## src/rtl/imem_load_ctrl_pkg.sv

```systemverilog
// imem_load_ctrl_pkg
//   Shared definitions for the instruction-memory loader: instruction bus
//   width, write-enable levels, FSM state encoding and the default
//   end-of-load address and idle-timeout limit.
//   No ports (package).
package imem_load_ctrl_pkg;

    localparam int          INST_W          = 32;
    localparam int          WCNT_W          = 16;
    localparam int          TMO_W           = 24;

    localparam logic        WE_ON           = 1'b1;
    localparam logic        WE_OFF          = 1'b0;

    localparam logic [31:0] END_ADDR_DEF    = 32'hFFFF_FFFC;
    localparam logic [23:0] TIMEOUT_CYC_DEF = 24'd1_000_000;

    typedef enum logic [1:0] {
        ST_BOOT = 2'd0,
        ST_LOAD = 2'd1,
        ST_RUN  = 2'd2,
        ST_ERR  = 2'd3
    } ld_state_e;

endpackage

```

## src/rtl/imem_load_ctrl_if.sv

```systemverilog
// imem_load_ctrl_if
//   Loader write bus and instruction-RAM bus of the loader controller.
//   Signals:
//     ld_addr / ld_data / ld_we   loader word address, data, single-cycle strobe
//     mem_addr / mem_wdata / mem_we   instruction RAM address, write data, enable
//   Modports:
//     master  loader + RAM side (drives ld_*, observes mem_*)
//     slave   controller side (observes ld_*, drives mem_*)
interface imem_load_ctrl_if;
    import imem_load_ctrl_pkg::*;

    logic [INST_W-1:0] ld_addr;
    logic [INST_W-1:0] ld_data;
    logic              ld_we;
    logic [INST_W-1:0] mem_addr;
    logic [INST_W-1:0] mem_wdata;
    logic              mem_we;

    modport master (
        output ld_addr, ld_data, ld_we,
        input  mem_addr, mem_wdata, mem_we
    );

    modport slave (
        input  ld_addr, ld_data, ld_we,
        output mem_addr, mem_wdata, mem_we
    );

endinterface

```

## src/rtl/imem_load_ctrl_load_timeout.sv

```systemverilog
// load_timeout
//   Idle-cycle counter for the loader. Counts up while i_tick is high,
//   returns to zero on i_clear (clear wins over tick). o_expire is high
//   while the count equals LIMIT-1.
//   Ports:
//     clk, rst_n   clock, synchronous active-low reset
//     i_clear      zero the counter
//     i_tick       advance the counter
//     o_expire     count has reached LIMIT-1
module load_timeout
    import imem_load_ctrl_pkg::*;
#(
    parameter logic [TMO_W-1:0] LIMIT = TIMEOUT_CYC_DEF
) (
    input  logic clk,
    input  logic rst_n,
    input  logic i_clear,
    input  logic i_tick,
    output logic o_expire
);

    localparam logic [TMO_W-1:0] TC = LIMIT - TMO_W'(1);

    logic [TMO_W-1:0] r_cnt;

    always_ff @(posedge clk) begin
        if (!rst_n) begin
            r_cnt <= '0;
        end else if (i_clear) begin
            r_cnt <= '0;
        end else if (i_tick) begin
            r_cnt <= r_cnt + TMO_W'(1);
        end
    end

    assign o_expire = (r_cnt == TC);

endmodule

```

## src/rtl/imem_load_ctrl.sv

```systemverilog
// imem_load_ctrl
//   Boot-time instruction memory loader. Accepts word writes from a loader,
//   forwards them to the instruction RAM one cycle later, and holds the core
//   in reset until the load finishes (end-marker address) or the boot idle
//   timeout expires. Optional checksum: define IMEM_LOAD_CHECKSUM_EN to check
//   the end-marker data against a running XOR of all written words.
//   Ports:
//     clk, rst_n      clock, synchronous active-low reset
//     bus             loader + RAM bus (slave modport)
//     i_core_pc       core fetch address, routed to the RAM in RUN
//     o_core_rst_n    core reset, high only in RUN
//     o_load_busy     high in BOOT and LOAD
//     o_load_err      high in ERR
//     o_word_cnt      words written in the current load, saturating
//
//   state | meaning
//   ------+----------------------------------------------------------
//   BOOT  | after reset; waiting for the first loader strobe or timeout
//   LOAD  | accepting words; end-marker finishes, silence times out
//   RUN   | core released, RAM address follows the core PC
//   ERR   | load stalled or checksum bad; only a strobe or reset exits
module imem_load_ctrl
    import imem_load_ctrl_pkg::*;
#(
    parameter logic [31:0] END_ADDR    = END_ADDR_DEF,
    parameter logic [23:0] TIMEOUT_CYC = TIMEOUT_CYC_DEF
) (
    input  logic                clk,
    input  logic                rst_n,
    imem_load_ctrl_if.slave     bus,
    input  logic [INST_W-1:0]   i_core_pc,
    output logic                o_core_rst_n,
    output logic                o_load_busy,
    output logic                o_load_err,
    output logic [WCNT_W-1:0]   o_word_cnt
);

    ld_state_e          r_state;
    logic [INST_W-1:0]  r_addr;
    logic [INST_W-1:0]  r_wdata;
    logic               r_mem_we;
    logic               r_core_rst_n;
    logic               r_busy;
    logic               r_err;
    logic [WCNT_W-1:0]  r_wcnt;

    ld_state_e          w_nxt;
    logic               w_wr;
    logic               w_restart;
    logic               w_is_end;
    logic               w_sum_ok;
    logic               w_tick;
    logic               w_expire;
    logic               w_clear;

    assign w_is_end = (bus.ld_addr == END_ADDR);
    assign w_tick   = (r_state == ST_BOOT) || (r_state == ST_LOAD);
    // Every state change is caused either by a strobe or by expiry, so
    // this also covers "clear on every state change".
    assign w_clear  = bus.ld_we || (w_tick && w_expire);
    // A strobe outside LOAD starts a fresh load.
    assign w_restart = bus.ld_we && (r_state != ST_LOAD);

`ifdef IMEM_LOAD_CHECKSUM_EN
    logic [INST_W-1:0] r_xor;

    always_ff @(posedge clk) begin
        if (!rst_n) begin
            r_xor <= '0;
        end else if (w_restart) begin
            r_xor <= w_wr ? bus.ld_data : '0;
        end else if (w_wr) begin
            r_xor <= r_xor ^ bus.ld_data;
        end
    end

    assign w_sum_ok = (bus.ld_data == r_xor);
`else
    assign w_sum_ok = 1'b1;
`endif

    load_timeout #(
        .LIMIT (TIMEOUT_CYC)
    ) u_load_timeout (
        .clk      (clk),
        .rst_n    (rst_n),
        .i_clear  (w_clear),
        .i_tick   (w_tick),
        .o_expire (w_expire)
    );

    always_comb begin
        w_nxt = r_state;
        w_wr  = 1'b0;
        case (r_state)
            ST_BOOT: begin
                if (bus.ld_we) begin
                    w_nxt = ST_LOAD;
                    w_wr  = !w_is_end;
                end else if (w_expire) begin
                    w_nxt = ST_RUN;
                end
            end
            ST_LOAD: begin
                if (bus.ld_we) begin
                    if (w_is_end) begin
                        w_nxt = w_sum_ok ? ST_RUN : ST_ERR;
                    end else begin
                        w_wr = 1'b1;
                    end
                end else if (w_expire) begin
                    w_nxt = ST_ERR;
                end
            end
            ST_RUN: begin
                if (bus.ld_we) begin
                    w_nxt = ST_LOAD;
                    w_wr  = !w_is_end;
                end
            end
            ST_ERR: begin
                // Leaving ERR only restarts the load; the strobe's word is
                // not written and the count starts again from zero.
                if (bus.ld_we) begin
                    w_nxt = ST_LOAD;
                end
            end
            default: w_nxt = ST_BOOT;
        endcase
    end

    always_ff @(posedge clk) begin
        if (!rst_n) begin
            r_state      <= ST_BOOT;
            r_addr       <= '0;
            r_wdata      <= '0;
            r_mem_we     <= WE_OFF;
            r_core_rst_n <= 1'b0;
            r_busy       <= 1'b1;
            r_err        <= 1'b0;
            r_wcnt       <= '0;
        end else begin
            r_state  <= w_nxt;
            r_mem_we <= w_wr ? WE_ON : WE_OFF;
            if (w_wr) begin
                r_addr  <= bus.ld_addr;
                r_wdata <= bus.ld_data;
            end
            if (w_restart) begin
                r_wcnt <= w_wr ? WCNT_W'(1) : '0;
            end else if (w_wr && (r_wcnt != {WCNT_W{1'b1}})) begin
                r_wcnt <= r_wcnt + WCNT_W'(1);
            end
            // Decoded from the next state so the flags line up with it.
            r_core_rst_n <= (w_nxt == ST_RUN);
            r_busy       <= (w_nxt == ST_BOOT) || (w_nxt == ST_LOAD);
            r_err        <= (w_nxt == ST_ERR);
        end
    end

    assign bus.mem_addr  = (r_state == ST_RUN) ? i_core_pc : r_addr;
    assign bus.mem_wdata = r_wdata;
    assign bus.mem_we    = r_mem_we;
    assign o_core_rst_n  = r_core_rst_n;
    assign o_load_busy   = r_busy;
    assign o_load_err    = r_err;
    assign o_word_cnt    = r_wcnt;

endmodule

```

## src/flat_wrapper.sv

```systemverilog
// flat-port wrapper written by rule: the top's interface ports become plain ports
module imem_load_ctrl_flat import imem_load_ctrl_pkg::*;
#(
    parameter logic [31:0] END_ADDR    = END_ADDR_DEF,
    parameter logic [23:0] TIMEOUT_CYC = TIMEOUT_CYC_DEF
)
  (clk, rst_n, i_core_pc, o_core_rst_n, o_load_busy, o_load_err, o_word_cnt, bus_ld_addr, bus_ld_data, bus_ld_we, bus_mem_addr, bus_mem_wdata, bus_mem_we);
  imem_load_ctrl_if bus_i ();
  input  logic clk;
  input  logic rst_n;
  input  logic [INST_W-1:0] i_core_pc;
  output logic o_core_rst_n;
  output logic o_load_busy;
  output logic o_load_err;
  output logic [WCNT_W-1:0] o_word_cnt;
  input wire logic [$bits(bus_i.ld_addr)-1:0] bus_ld_addr;
  input wire logic [$bits(bus_i.ld_data)-1:0] bus_ld_data;
  input wire logic [$bits(bus_i.ld_we)-1:0] bus_ld_we;
  output wire logic [$bits(bus_i.mem_addr)-1:0] bus_mem_addr;
  output wire logic [$bits(bus_i.mem_wdata)-1:0] bus_mem_wdata;
  output wire logic [$bits(bus_i.mem_we)-1:0] bus_mem_we;
  assign bus_i.ld_addr = bus_ld_addr;
  assign bus_i.ld_data = bus_ld_data;
  assign bus_i.ld_we = bus_ld_we;
  assign bus_mem_addr = bus_i.mem_addr;
  assign bus_mem_wdata = bus_i.mem_wdata;
  assign bus_mem_we = bus_i.mem_we;
  imem_load_ctrl #(.END_ADDR(END_ADDR), .TIMEOUT_CYC(TIMEOUT_CYC)) u_core (.clk(clk), .rst_n(rst_n), .bus(bus_i), .i_core_pc(i_core_pc), .o_core_rst_n(o_core_rst_n), .o_load_busy(o_load_busy), .o_load_err(o_load_err), .o_word_cnt(o_word_cnt));
endmodule
```

## config.mk

```make
export PLATFORM = asap7
export DESIGN_NAME = imem_load_ctrl_flat
export DESIGN_NICKNAME = d
export VERILOG_FILES = /design/src/rtl/imem_load_ctrl_pkg.sv /design/src/rtl/imem_load_ctrl_if.sv /design/src/rtl/imem_load_ctrl_load_timeout.sv /design/src/rtl/imem_load_ctrl.sv /design/src/flat_wrapper.sv
export SDC_FILE = /design/constraint.sdc
export NUM_CORES = 1
export LEC_CHECK = 0
export BUFFER_PORTS_ARGS = -buffer_cell BUFx2_ASAP7_75t_R
export CORE_AREA = 1.2 1.2 12.8 13
export CORNER = BC
export DETAILED_ROUTE_END_ITERATION = 10
export DIE_AREA = 0 0 14 14.2
export PLACE_DENSITY = 0.86
export RECOVER_POWER = 100
export SYNTH_ARGS = -nofsm -noshare
export SYNTH_HDL_FRONTEND = slang
export SYNTH_SLANG_ARGS = --single-unit
export TNS_END_PERCENT = 20
```

## constraint.sdc

```tcl
# times in ps, capacitances in fF
create_clock -name clk -period 720 [get_ports clk]
set_input_delay 108 -clock clk [delete_from_list [all_inputs] [get_ports clk]]
set_output_delay 108 -clock clk [all_outputs]
set_load 0.5 [all_outputs]
```

Yosys cells after proc, flatten, opt, wreduce, memory -nomap -nowiden
Cells that the tools add are included.
{ "classes": {"addsub": 2, "n_eq_ne": 10, "mux": 16, "bitwise": 1, "n_reduce_logical": 13} }
{ "ops": {"columns": ["operator", "n"], "rows": [
  ["32-bit equality test, second input constant", 1],
  ["16-bit two-way mux", 2],
  ["32-bit two-way mux", 1],
  ["24-bit by 1-bit adder with 24-bit output, second input constant", 1],
  ["24-bit by 20-bit equality test with 1-bit output, second input constant", 1],
  ["16-bit by 1-bit adder with 16-bit output, second input constant", 1],
  ["16-bit inequality test, second input constant", 1],
  ["2-bit two-way mux", 6],
  ["2-bit equality test, second input constant", 4],
  ["2-bit case mux with 3 select lines", 1],
  ["2-bit OR reduction", 3],
  ["1-bit two-way mux", 5],
  ["2-bit by 1-bit equality test with 1-bit output, second input constant", 2],
  ["2-bit zero test", 2],
  ["1-bit logical AND", 3],
  ["1-bit logical OR", 3],
  ["2-bit by 1-bit inequality test with 1-bit output, second input constant", 1],
  ["1-bit case mux with 2 select lines", 1],
  ["2-bit nonzero test", 1],
  ["1-bit zero test", 1],
  ["1-bit inverter", 1]
]} }
{ "word_totals": {"regBits": 110, "input_bits": 99, "out_inout_bits": 84, "word_cells": 51} }

Logic depth before layout (Yosys ltp)
Gate-level depths: netlist of run 1.
{ "depth": {"depth_word": 7, "ltp_mapped": 8, "mapped_depth_nobuf": 6} }

Cells and area by module
From an unflattened synthesis of run 1, not the netlist that was laid out.
{ "hier_totals": {"cells_unflattened": 628, "hier_area_um2": 78.892} }
{ "modules_own_cells": {"columns": ["mod", "instances", "cells_per_inst", "area_each_um2", "seq_area_each_um2"], "rows": [
  ["imem_load_ctrl", 1, 458, 57.839, 25.078],
  ["load_timeout", 1, 170, 21.054, 6.998]
]} }

Worst setup path before layout of run 1
OpenSTA, ideal clock, no wires.
{ "synth_timing": {"path_kind": "input to register", "from": "in bus_ld_addr[13]", "to": "reg u_core.r_addr[10]", "setup_time_ps": 15.2, "arrival_ps": 287.2, "t_required_ps": 704.8, "path_slack_ps": 417.6, "path_stages": 8, "path_buffers": 3, "path_cell_list": "AND4x1 > AND5x1 > AND4x1 > OR2x2 > BUFx2 > BUFx2 > BUFx2 > OA211x2"} }
{ "synth_via": {"elab_chain_len": 4, "word_cells_on_any_way": 6, "cone_classes": "eq/ne (1); mux (4); reduce/logical (1)"} }
{ "synth_lines": {"columns": ["item", "line_no", "rtl"], "rows": [
  ["start, declared", "flat_wrapper.sv:16", "input wire logic [$bits(bus_i.ld_addr)-1:0] bus_ld_addr;"],
  ["32-bit equality test *", "imem_load_ctrl.sv:56", "assign w_is_end = (bus.ld_addr == END_ADDR);"],
  ["1-bit two-way mux / 1-bit zero test (equally long branches)", "imem_load_ctrl.sv:106, imem_load_ctrl.sv:99, imem_load_ctrl.sv:118", null],
  ["1-bit two-way mux, on equally long branches", "imem_load_ctrl.sv:105, imem_load_ctrl.sv:97, imem_load_ctrl.sv:116", null],
  ["1-bit case mux with 2 select lines *", "imem_load_ctrl.sv:95", "case (r_state)"],
  ["end signal, assigned", "imem_load_ctrl.sv:146", "r_addr <= bus.ld_addr;"],
  ["end, declared", "imem_load_ctrl.sv:39", "logic [INST_W-1:0] r_addr;"]
]} }
Mark *: on every way between the ends. The rest lies on a longest branch, timed or not.
A chain may end at the register's enable or synchronous reset.

Worst setup path after layout of run 1
{ "layout_timing": {"from": "in bus_ld_addr[14]", "to": "reg u_core.r_wcnt[13], in the netlist u_core.o_word_cnt[13]"} }
{ "layout_via": {"elab_chain_len": 6, "word_cells_on_any_way": 8, "cone_classes": "eq/ne (1); mux (4); reduce/logical (3)"} }
{ "layout_lines": {"columns": ["item", "line_no", "rtl"], "rows": [
  ["32-bit equality test *", "imem_load_ctrl.sv:56", null],
  ["1-bit two-way mux / 1-bit zero test (equally long branches)", "imem_load_ctrl.sv:106, imem_load_ctrl.sv:99, imem_load_ctrl.sv:118", null],
  ["1-bit two-way mux, on equally long branches", "imem_load_ctrl.sv:105, imem_load_ctrl.sv:97, imem_load_ctrl.sv:116", null],
  ["1-bit case mux with 2 select lines *", "imem_load_ctrl.sv:95", null],
  ["1-bit logical AND *", "imem_load_ctrl.sv:151", "end else if (w_wr && (r_wcnt != {WCNT_W{1'b1}})) begin"],
  ["2-bit nonzero test (no line) *", null, null],
  ["end signal, assigned", "imem_load_ctrl.sv:150", "r_wcnt <= w_wr ? WCNT_W'(1) : '0;"],
  ["end signal, assigned", "imem_load_ctrl.sv:152", "r_wcnt <= r_wcnt + WCNT_W'(1);"],
  ["end, declared", "imem_load_ctrl.sv:45", "logic [WCNT_W-1:0] r_wcnt;"]
]} }
Marks and branches as above.

==> out/metrics.cfg, run 1 <==
[synthesis]
yosysSeqAreaShare_pct = 43.5
netlist_area_um2 = 73.8
synth_area_per_cell_um2 = 0.130
yosys_warnings = 1
yosys_most_used_dff = DFFHQNx1
synth_top_area_share_pct = 43.5
synth-adder-area-share_pct = 0
synth.top_cells.by_area = DFFHQNx1 43%, OA211x2 11%, OR3x1 5.7%
ys_async_sr_fraction_pct = 0
synth.ff_latch_count = 110
combinational_family_with_the_most_area_after_synthesis = simple AND/OR/NAND/NOR gates
netlist.top_cell.by_area = DFFHQNx1
postSynthCellCount = 569
synthesis.nets = 668
yosysUniqueCellTypes = 31
synthSimpleGateAreaFrac_pct = 25.8
synth-compound-area-share_pct = 20.3
post_synth_xor_area_fraction_pct = 2.17

[floorplanning]
core_area_um2 = 134
initial_core_utilization_pct = 55.0
top_level_ports = 183
chipHeight_um = 14.2
die_width_um = 14
floorplan.rows = 43
die-area_um2 = 199

[sta]
fin_tns_setup_ps = 0
max_clock_freq_mhz = 2320
timing.final.crit_share_pct = 59.9
rsz0062_at_grt = false
setup_viol = 0
slew_headroom_pct = 27.0
finalHoldViolCount = 0
fin_worst_skew_ps = 3.75
timing_max_transition_violations_final = 0
finalCriticalPeriod_ps = 431
tightestPinTransition_ps = 233

[hold_path]
worstHoldPathCells = 1
min-delay-path-class = register to register
holdCritStartpoint = u_core.o_word_cnt[15]

[drt]
wl_per_cell_um = 1.95
drt_first_pass_iters = 4
drtAntennaViolNets = 0
vias = 5698
drt_wl_total_mm = 1.59
routed_via_density = 7.02
detail_route.iter0.violations = 140
drc = 0

[clocking]
clock_path_buffers = 2
cts_root_buf = BUFx4
cts.reportedPaths.clkPinSlew_ps = 23
cts.repair_timing.setup_buffer_count = 0
h-tree-depth = 3
clock_sink_count = 110
hold_buffers = 0
ctsResizeCount = 0
tritoncts = built
cts_buffers = 9
clk-insertion-delay-late_ps = 51

[cells_and_area]
instances_no_fill = 812
final_common_cell = BUFx2
finalNetCount = 820
post_route_cells_drive_above_1_share_pct = 43.4
num-fill-cells = 669
antenna_cells_inserted = 0
area.growth.synth_to_final_pct = 19.7
post-route-util_pct = 65.9
mostFrequentLayoutCells = 183 x BUFx2, 110 x DFFHQNx1, 72 x OA211x2

[place]
dp_cells = 796
placement.io_buffers = 182
dp.final_hpwl_mm = 1.20
gp_congestion = 0.562

[critical_path]
crit_chain = BUFx2 > AND4x1 > AND5x1 > AND4x1 > OR2x2 > BUFx2 > AOI22x1 > OA211x2
arrival_time_of_the_worst_setup_path_ps = 481
timing.critical_path.slowest_stage_cell = AND4x1
critPathMaxStageDelay_ps = 94
worstSetupStartpoint = bus_ld_addr[14]
category_of_the_worst_setup_path_launch_point = primary input
timing.critical_path.fanout_max = 68
timing.critical_path.to_type = register
cp_data_required_time_ps = 769
r2r_cells = 6
worst-setup-path-type = primary input to register
launching_point_of_the_worst_reg2reg_path = u_core.r_state[1]

[run]
maxCapViolations = 0

[power]
netSwitchingFraction_pct = 25.4
combPwrFrac_pct = 15.1
switchingPower_mw = 0.115
seq_power_share_pct = 54.3
irDropWorstVdd_v = 0.00226
internal-power_mw = 0.336
cellLeakagePower_nw = 54.0
power-per-cell-area_mw_per_mm2 = 5100
power.share.clock_pct = 30.6

[global_routing]
grt_first_pass_wirelength_mm = 2.45
grt_usage_pct = 9.45
grt_max_degree = 70
vias_in_the_first_global_route = 5330
global_route.overflow_total = 0

[run_status]
status = complete, no violations

[sequential cells by signal, indices dropped and copies added (netlist names), 2 cells and up]
signal,count
u_core.o_word_cnt,16
u_core.u_load_timeout.r_cnt,24
u_core.r_addr,32
u_core.bus.mem_wdata,32
u_core.r_state,2
[cell type report]
type / count / area [um^2] / share of cell area [%]
clock buffers: 12 / 1.50 / 1.70
clock inverters: 4 / 0.437 / 0.495
well taps: 86 / 2.51 / 2.84
repair buffers: 183 / 13.3 / 15.1
flip-flops and latches: 110 / 32.1 / 36.3
inverters: 66 / 2.89 / 3.27
multi-input cells: 351 / 35.6 / 40.3
[synth_stat cells (6+ instances only)]
cell and n:
DFFHQNx1 110, OA211x2 72, INVx1 66, OR3x1 48
BUFx2 40, NAND2x1 40, AO21x1 38, NOR2x1 36
AND3x1 19, AND2x2 14, OAI21x1 14, OR4x1 11
OR2x2 10, AND4x1 8, XOR2x2 8, AND5x1 6
[power groups by stage]
| stage | Combinational (mW) | Sequential, mW | Clock (mW) |
|---|---|---|---|
| finish | 0.0681 | 0.245 | 0.138 |
| global placement | 0.0664 | 0.254 | 0 |
| CTS | 0.0675 | 0.245 | 0.139 |
| global route | 0.0711 | 0.246 | 0.145 |
| detailed placement | 0.0672 | 0.254 | 0 |
| floorplan | 0.0408 | 0.253 | 0 |
[worst paths after layout]
| path | to | slack [ps] |
|---|---|---|
| worst max register to register | u_core.o_word_cnt[13] | 350 |
| worst min register to register | u_core.o_word_cnt[15] | 40 |
| worst min-delay path | u_core.o_word_cnt[15] | 40 |
| worst max-delay path | u_core.o_word_cnt[13] | 289 |
[per-layer routing]
metal,global-route usage (%),routed length [um]
M3,18.1,718
M5,4.30,105
M7,0,0
M6,0,0
M2,20.3,565
M4,3.69,197
[kinds of logic (layout without fill, tap and decap cells)]
| logic type | Yosys count | count (layout) |
|---|---|---|
| xor+xnor | 10 | 10 |
| simple gates | 206 | 206 |
| compound gates | 135 | 135 |
| flops | 110 | 110 |
| buf+inv | 108 | 265 |
[worst max-delay path: cells and delay by family]
family,cells,cell delay (ps)
compound gates,2,59
simple gates,4,185
buf+inv,2,93
[stage by stage]
step	hold slack (ps)	instance area (um^2)	worst slack, ps	total power, mW
3_5_place_dp	39.0	86.5	275	0.321
5_1_grt	41.1	88.4	286	0.462
6_report	39.7	88.4	289	0.451
2_1_floorplan	37.1	73.8	418	0.294
3_3_place_gp	39.1	86.5	275	0.320
4_1_cts	39.7	88.4	323	0.451
(Power assumes the default switching activity.)
==> inputs of run 2 (changes only) <==
Settings changed: ABC_AREA set to 1, CORE_AREA 1.2 1.2 12.8 13 to 1.2 1.2 14.6 14.8, DIE_AREA 0 0 14 14.2 to 0 0 15.8 16, PLACE_DENSITY 0.86 to 0.78.
Clock period 720 ps to 370 ps, I/O delays scaled along.
==> out/metrics.cfg, run 2 <==
[critical_path]
timing.critical_path.slowest_stage_cell = NAND2x1
crit_chain = INVx1 > NAND2x1 > BUFx3 > NAND2x1 > OA21x2 > BUFx2
category_of_the_worst_setup_path_launch_point = register
worst-setup-path-type = register to output pin
timing.critical_path.fanout_max = 19  ; -72%
flop2flop_setup_slack_ps = 73  ; -277 ps
cp_data_required_time_ps = 315  ; -455 ps
launching_point_of_the_worst_reg2reg_path = u_core.r_state[1]
timing.critical_path.to_type = output pin
crit-reg2reg-capture = u_core.o_word_cnt[8]
arrival_time_of_the_worst_setup_path_ps = 265  ; -216 ps
crit_path_frequent_cell = NAND2x1
critical-path-top-delay-family = buffers and inverters
timing.critical_path.buf_inv = 3  ; +1
r2r_cells = 7  ; +1
critPathMaxStageDelay_ps = 63  ; -32 ps

[drt]
drt_first_pass_iters = 4  ; unchanged
drc = 0  ; unchanged
drtAntennaViolNets = 0  ; unchanged
routed_via_density = 6.28  ; -10%
detail_route.iter0.violations = 123  ; -12%
drt_wl_total_mm = 1.68  ; +6.1%
wl_per_cell_um = 1.74  ; -11%
vias = 6061  ; +6.4%

[cells_and_area]
num-fill-cells = 996  ; +49%
area.growth.synth_to_final_pct = 18.0
antenna_cells_inserted = 0  ; unchanged
postLayoutCellArea_um2 = 102  ; +15%
final_common_cell = BUFx2
finalNetCount = 961  ; +17%
mostFrequentLayoutCells = 188 x BUFx2, 110 x DFFHQNx1, 94 x INVx1
post_route_cells_drive_above_1_share_pct = 36.3  ; -7.1 points

[sta]
setup_viol = 0  ; unchanged
timing.final.crit_share_pct = 86.6
finalHoldViolCount = 0  ; unchanged
tightestPinTransition_ps = 162  ; -71.4 ps
rsz0062_at_grt = false
worst_slack_ps = 49.7  ; -239 ps
timing_max_transition_violations_final = 0  ; unchanged
fin_tns_setup_ps = 0  ; unchanged
final.hold.worst_slack_ps = 15.9  ; -23.8 ps
max_clock_freq_mhz = 3120
finalCriticalPeriod_ps = 320
slew_headroom_pct = 49.3  ; +22 points
fin_worst_skew_ps = 4.58  ; +0.837 ps

[floorplanning]
chipHeight_um = 16  ; +13%
initial_core_utilization_pct = 49.0  ; -6.0 points
core_area_um2 = 176  ; +32%
die-area_um2 = 253  ; +27%
floorplan.rows = 49  ; +14%
die_width_um = 15.8  ; +13%
top_level_ports = 183  ; unchanged

[power]
power.total_mw = 0.881  ; +95%
irDropWorstVdd_v = 0.00365  ; +61%
cellLeakagePower_nw = 56.9  ; +5.4%
power-per-cell-area_mw_per_mm2 = 8640  ; +69%

[run_status]
status = complete, no violations

[synthesis]
netlist_area_um2 = 86.5  ; +17%
yosysUniqueCellTypes = 30  ; -3.2%
postSynthCellCount = 695  ; +22%
yosys_warnings = 1  ; unchanged
netlist.top_cell.by_area = DFFHQNx1
synthTopCellsByCount = 110 x DFFHQNx1, 90 x INVx1, 88 x NAND2x1
yosysSeqAreaShare_pct = 37.1  ; -6.4 points
synth_area_per_cell_um2 = 0.124  ; -4.1%
ys_async_sr_fraction_pct = 0  ; unchanged
synthesis.nets = 794  ; +19%
synth.most_common_cell = DFFHQNx1
yosys_most_used_dff = DFFHQNx1
synth.ff_latch_count = 110  ; unchanged
synth_top_area_share_pct = 37.1  ; -6.4 points
synth.top_cells.by_area = DFFHQNx1 37%, AOI21x1 11%, NAND2x1 8.9%

[clocking]
hold_buffers = 0  ; unchanged
clk-insertion-delay-late_ps = 51  ; about the same
cts.reportedPaths.clkPinSlew_ps = 24  ; about the same
clock_sink_count = 110  ; unchanged
ctsResizeCount = 0  ; unchanged
tritoncts = built
cts.repair_timing.setup_buffer_count = 0  ; unchanged
h-tree-depth = 3  ; unchanged
clock_path_buffers = 2  ; unchanged
cts_root_buf = BUFx4
cts_buffers = 9  ; unchanged

[global_routing]
grt_max_degree = 60  ; -14%
vias_in_the_first_global_route = 5681  ; +6.6%
grt_usage_pct = 8.06  ; -1.4 points
grt_first_pass_wirelength_mm = 2.68  ; +9.5%
global_route.overflow_total = 0  ; unchanged

[place]
dp.final_hpwl_mm = 1.34  ; +12%
placed_cell_area_um2 = 100  ; +16%
placement.io_buffers = 182  ; unchanged
gp_congestion = 0.547  ; -2.7%
dp_slack_ps = 92.1  ; -183 ps

[run]
maxCapViolations = 0  ; unchanged

[hold_path]
min-delay-path-class = primary input to register
worstHoldPathCells = 3  ; +2
worstHoldEndpoint = u_core.bus.mem_wdata[8]
holdCritStartpoint = bus_ld_data[8]

[run 2: worst min-delay path, stage by stage]
cell     delay (ps)
BUFx2            11
OAI21x1           8
AOI21x1           6
[run 2: layout make-up]
cell class              instances  area (um^2)  share of cell area [%]
clock buffers                  12         1.18                    1.16
well taps                      98         2.86                    2.80
inverters                      94         4.11                    4.03
multi-input cells             455         46.7                    45.8
flip-flops and latches        110         32.1                    31.4
repair buffers                192         14.2                    13.9
clock inverters                 4        0.889                   0.872
[run 2: cells by family after synthesis]
| kind of cell | after synthesis | synth area share, % |
|---|---|---|
| AND/OR/NAND/NOR | 234 | 26.0 |
| AO/OA/AOI/OAI | 218 | 27.7 |
| buffers and inverters | 130 | 8.70 |
| flip-flops | 110 | 37.1 |
| XOR/XNOR | 3 | 0.556 |
[run 2: how the worst max path moves through the flow]
stage / from / to / cells past startpoint
finish: u_core.r_state[1] / bus_mem_addr[13] / 6
global route: u_core.r_state[1] / bus_mem_addr[18] / 6
CTS: u_core.r_state[1] / bus_mem_addr[1] / 6
detailed placement: bus_ld_addr[0] / u_core.o_word_cnt[8] / 11
global placement: bus_ld_addr[0] / u_core.o_word_cnt[9] / 11
floorplan: u_core.r_state[1] / bus_mem_addr[10] / 5
[run 2: layer usage]
metal	share of wire (%)	up-vias	routed length, um	track usage (%)
M5	7.4	0	125	3.90
M1	-	2578	-	-
M7	0	-	0	0
M4	9.0	113	152	2.54
M2	38	3076	642	18.2
M3	45	294	761	14.9
M6	0	0	0	0
[run 2: power by group]
part           internal (mW)  switching (mW)
registers              0.465          0.0174
logic                 0.0803          0.0746
clock network         0.0831           0.161
[run 2: stage by stage]
stage | instances | util (%)
2_1_floorplan | 695 | -
3_3_place_gp | 949 | 56.8
3_5_place_dp | 949 | 56.8
4_1_cts | 965 | 58.0
5_1_grt | 965 | 57.8
6_report | 965 | 57.8
==> inputs of run 3 (changes only) <==
Settings changed: BUFFER_PORTS_ARGS -buffer_cell BUFx2_ASAP7_75t_R to not set, CORE_AREA 1.2 1.2 14.6 14.8 to 1.2 1.2 13.7 13.9, DIE_AREA 0 0 15.8 16 to 0 0 14.9 15.1, DONT_BUFFER_PORTS set to 1, PLACE_DENSITY 0.78 to 0.76, TNS_END_PERCENT 20 to 10.
==> out/metrics.cfg, run 3 (same netlist as run 2, synthesis figures left out) <==
[global_routing]
grt_max_degree = 96  ; +60%
grt_first_pass_wirelength_mm = 2.55  ; -4.9%
global_route.overflow_total = 0  ; unchanged
grt_usage_pct = 8.66  ; +0.60 points
vias_in_the_first_global_route = 5239  ; -7.8%

[clocking]
clk-insertion-delay-late_ps = 52  ; about the same
clock_sink_count = 110  ; unchanged
cts.repair_timing.setup_buffer_count = 0  ; unchanged
tritoncts = built
clock_path_buffers = 2  ; unchanged
cts.reportedPaths.clkPinSlew_ps = 26  ; +2 ps
cts_root_buf = BUFx4
cts_buffers = 9  ; unchanged
h-tree-depth = 3  ; unchanged

[sta]
worst_slack_ps = 27.2  ; -22.5 ps
timing_max_transition_violations_final = 0  ; unchanged
timing.final.crit_share_pct = 92.6  ; +6.1 points
slew_headroom_pct = 11.7  ; -38 points
tightestPinTransition_ps = 283  ; +121 ps
rsz0062_at_grt = false
fin_tns_setup_ps = 0  ; unchanged
finalHoldViolCount = 0  ; unchanged
fin_worst_skew_ps = 4.28  ; -0.301 ps
setup_viol = 0  ; unchanged
max_clock_freq_mhz = 2920  ; -6.6%
finalCriticalPeriod_ps = 343  ; +22.5 ps

[critical_path]
timing.critical_path.slowest_stage_cell = DFFHQNx1
timing.critical_path.fanout_max = 64  ; +45
worst-setup-path-type = register to output pin
critPathMaxStageDelay_ps = 74  ; +12 ps
timing.critical_path.buf_inv = 2  ; -1
critical-path-top-delay-family = buffers and inverters
arrival_time_of_the_worst_setup_path_ps = 287  ; +23 ps
crit_chain = INVx1 > NAND2x2 > BUFx6f > NAND2x1 > OA21x2
cp_data_required_time_ps = 315  ; about the same
timing.critical_path.to_type = output pin
category_of_the_worst_setup_path_launch_point = register

[power]
cellLeakagePower_nw = 49.0  ; -14%
irDropWorstVdd_v = 0.00332  ; -9.0%
power-per-cell-area_mw_per_mm2 = 9610  ; +11%

[drt]
wl_per_cell_um = 2.05  ; +17%
routed_via_density = 7.12  ; +13%
drc = 0  ; unchanged
detail_route.iter0.violations = 72  ; -41%
vias = 5635  ; -7.0%
m3RoutedLength_um = 732  ; -3.8%
drtAntennaViolNets = 0  ; unchanged
drt_wl_total_mm = 1.62  ; -3.7%
drt_first_pass_iters = 4  ; unchanged
detailroute.wirelength.m4_um = 179  ; +18%
m2_routed_length_um = 588  ; -8.4%

[floorplanning]
initial_core_utilization_pct = 56.1  ; +7.1 points
floorplan.rows = 46  ; -6.1%
die_width_um = 14.9  ; -5.7%
core_area_um2 = 154  ; -13%
die-area_um2 = 225  ; -11%
chipHeight_um = 15.1  ; -5.6%
top_level_ports = 183  ; unchanged

[place]
dp.final_hpwl_mm = 1.26  ; -6.0%
dp_slack_ps = 104  ; +11.7 ps
placement.io_buffers = 0  ; -100%
gp_congestion = 0.562  ; +2.7%

[cells_and_area]
mostFrequentLayoutCells = 110 x DFFHQNx1, 94 x INVx1, 89 x NAND2x1
antenna_cells_inserted = 0  ; unchanged
area.growth.synth_to_final_pct = 3.66
final_common_cell = DFFHQNx1
post_route_cells_drive_above_1_share_pct = 20.9  ; -15 points
finalNetCount = 793  ; -17%

[run_status]
status = complete, no violations

[run]
maxCapViolations = 0  ; unchanged

[hold_path]
min-delay-path-class = primary input to register

-- run 3: cell count changes in the layout (fill, tap and decap cells not counted) --
cell and delta:
BUFx3 -2, NAND3x1 +1, CKINVDCx6p67 -1, BUFx4f -1, INVx6 +2, BUFx12 +1, CKINVDCx10 +1, NAND3x2 -1
BUFx2 -168
-- run 3: repair_timing --
item                                   in CTS  in global routing
setup endpoints to repair                   0                  0
hold buffers                                0                 18
gates resized for setup                     0                  0
endpoints found under the hold margin       0                 18
-- run 3: path summary, 6_finish.rpt --
| kind | slack (ps) | cells after the start | from | endpoint |
|---|---|---|---|---|
| setup / recovery | 27 | 5 | u_core.r_state[1] | bus_mem_addr[30] |
| hold / removal | 2 | 2 | bus_ld_data[26] | u_core.bus.mem_wdata[26] |
| setup reg to reg | 77 | 6 | u_core.r_state[1] | u_core.r_addr[29] |
| hold reg to reg | 37 | 1 | u_core.bus.mem_wdata[13] | u_core.bus.mem_wdata[13] |
-- run 3: power by group --
part / switching, mW / total [mW] / internal (mW) / leakage [nW]
clock: 0.174 / 0.269 / 0.0952 / 1.55
sequential: 0.0180 / 0.483 / 0.465 / 17.8
combinational: 0.0563 / 0.108 / 0.0520 / 29.7
-- run 3: worst reg2reg max path: stages, from the launching register on --
cell and delay [ps]:
DFFHQNx1 77, NOR2x1 26, INVx1 12, NAND2x1 15, BUFx6f 26, AOI21x1 108
OA21x2 20
-- run 3: layout make-up --
class                           count  area (um^2)
Sequential cell                   110         32.1
Timing Repair Buffer               24         1.92
Tap cell                           92         2.68
Clock buffer                       10         1.15
Clock inverter                      6         1.12
Multi-Input combinational cell    455         46.6
Inverter                           94         4.11
Fill cell                         769         64.6
-- run 3: routing by layer --
metal / vias to the layer above / part of all wire, % / track usage (%)
M1: 2243 / - / -
M2: 2950 / 36 / 17.5
M3: 328 / 45 / 16.2
M4: 110 / 11 / 4.45
M5: 2 / 7.3 / 4.54
M6: 2 / 0 / 0
M7: - / 0 / 0
-- run 3: stage by stage --
step	cell area [um^2]	util, %	hold WS, ps	power (mW)	cells
2_1_floorplan	86.5	-	35.1	0.602	695
3_3_place_gp	86.5	56.1	35.9	0.601	757
3_5_place_dp	86.5	56.1	36.2	0.602	757
4_1_cts	88.8	57.6	0.542	0.857	773
5_1_grt	89.6	58.1	0.0596	0.880	791
6_report	89.6	58.1	1.92	0.861	791
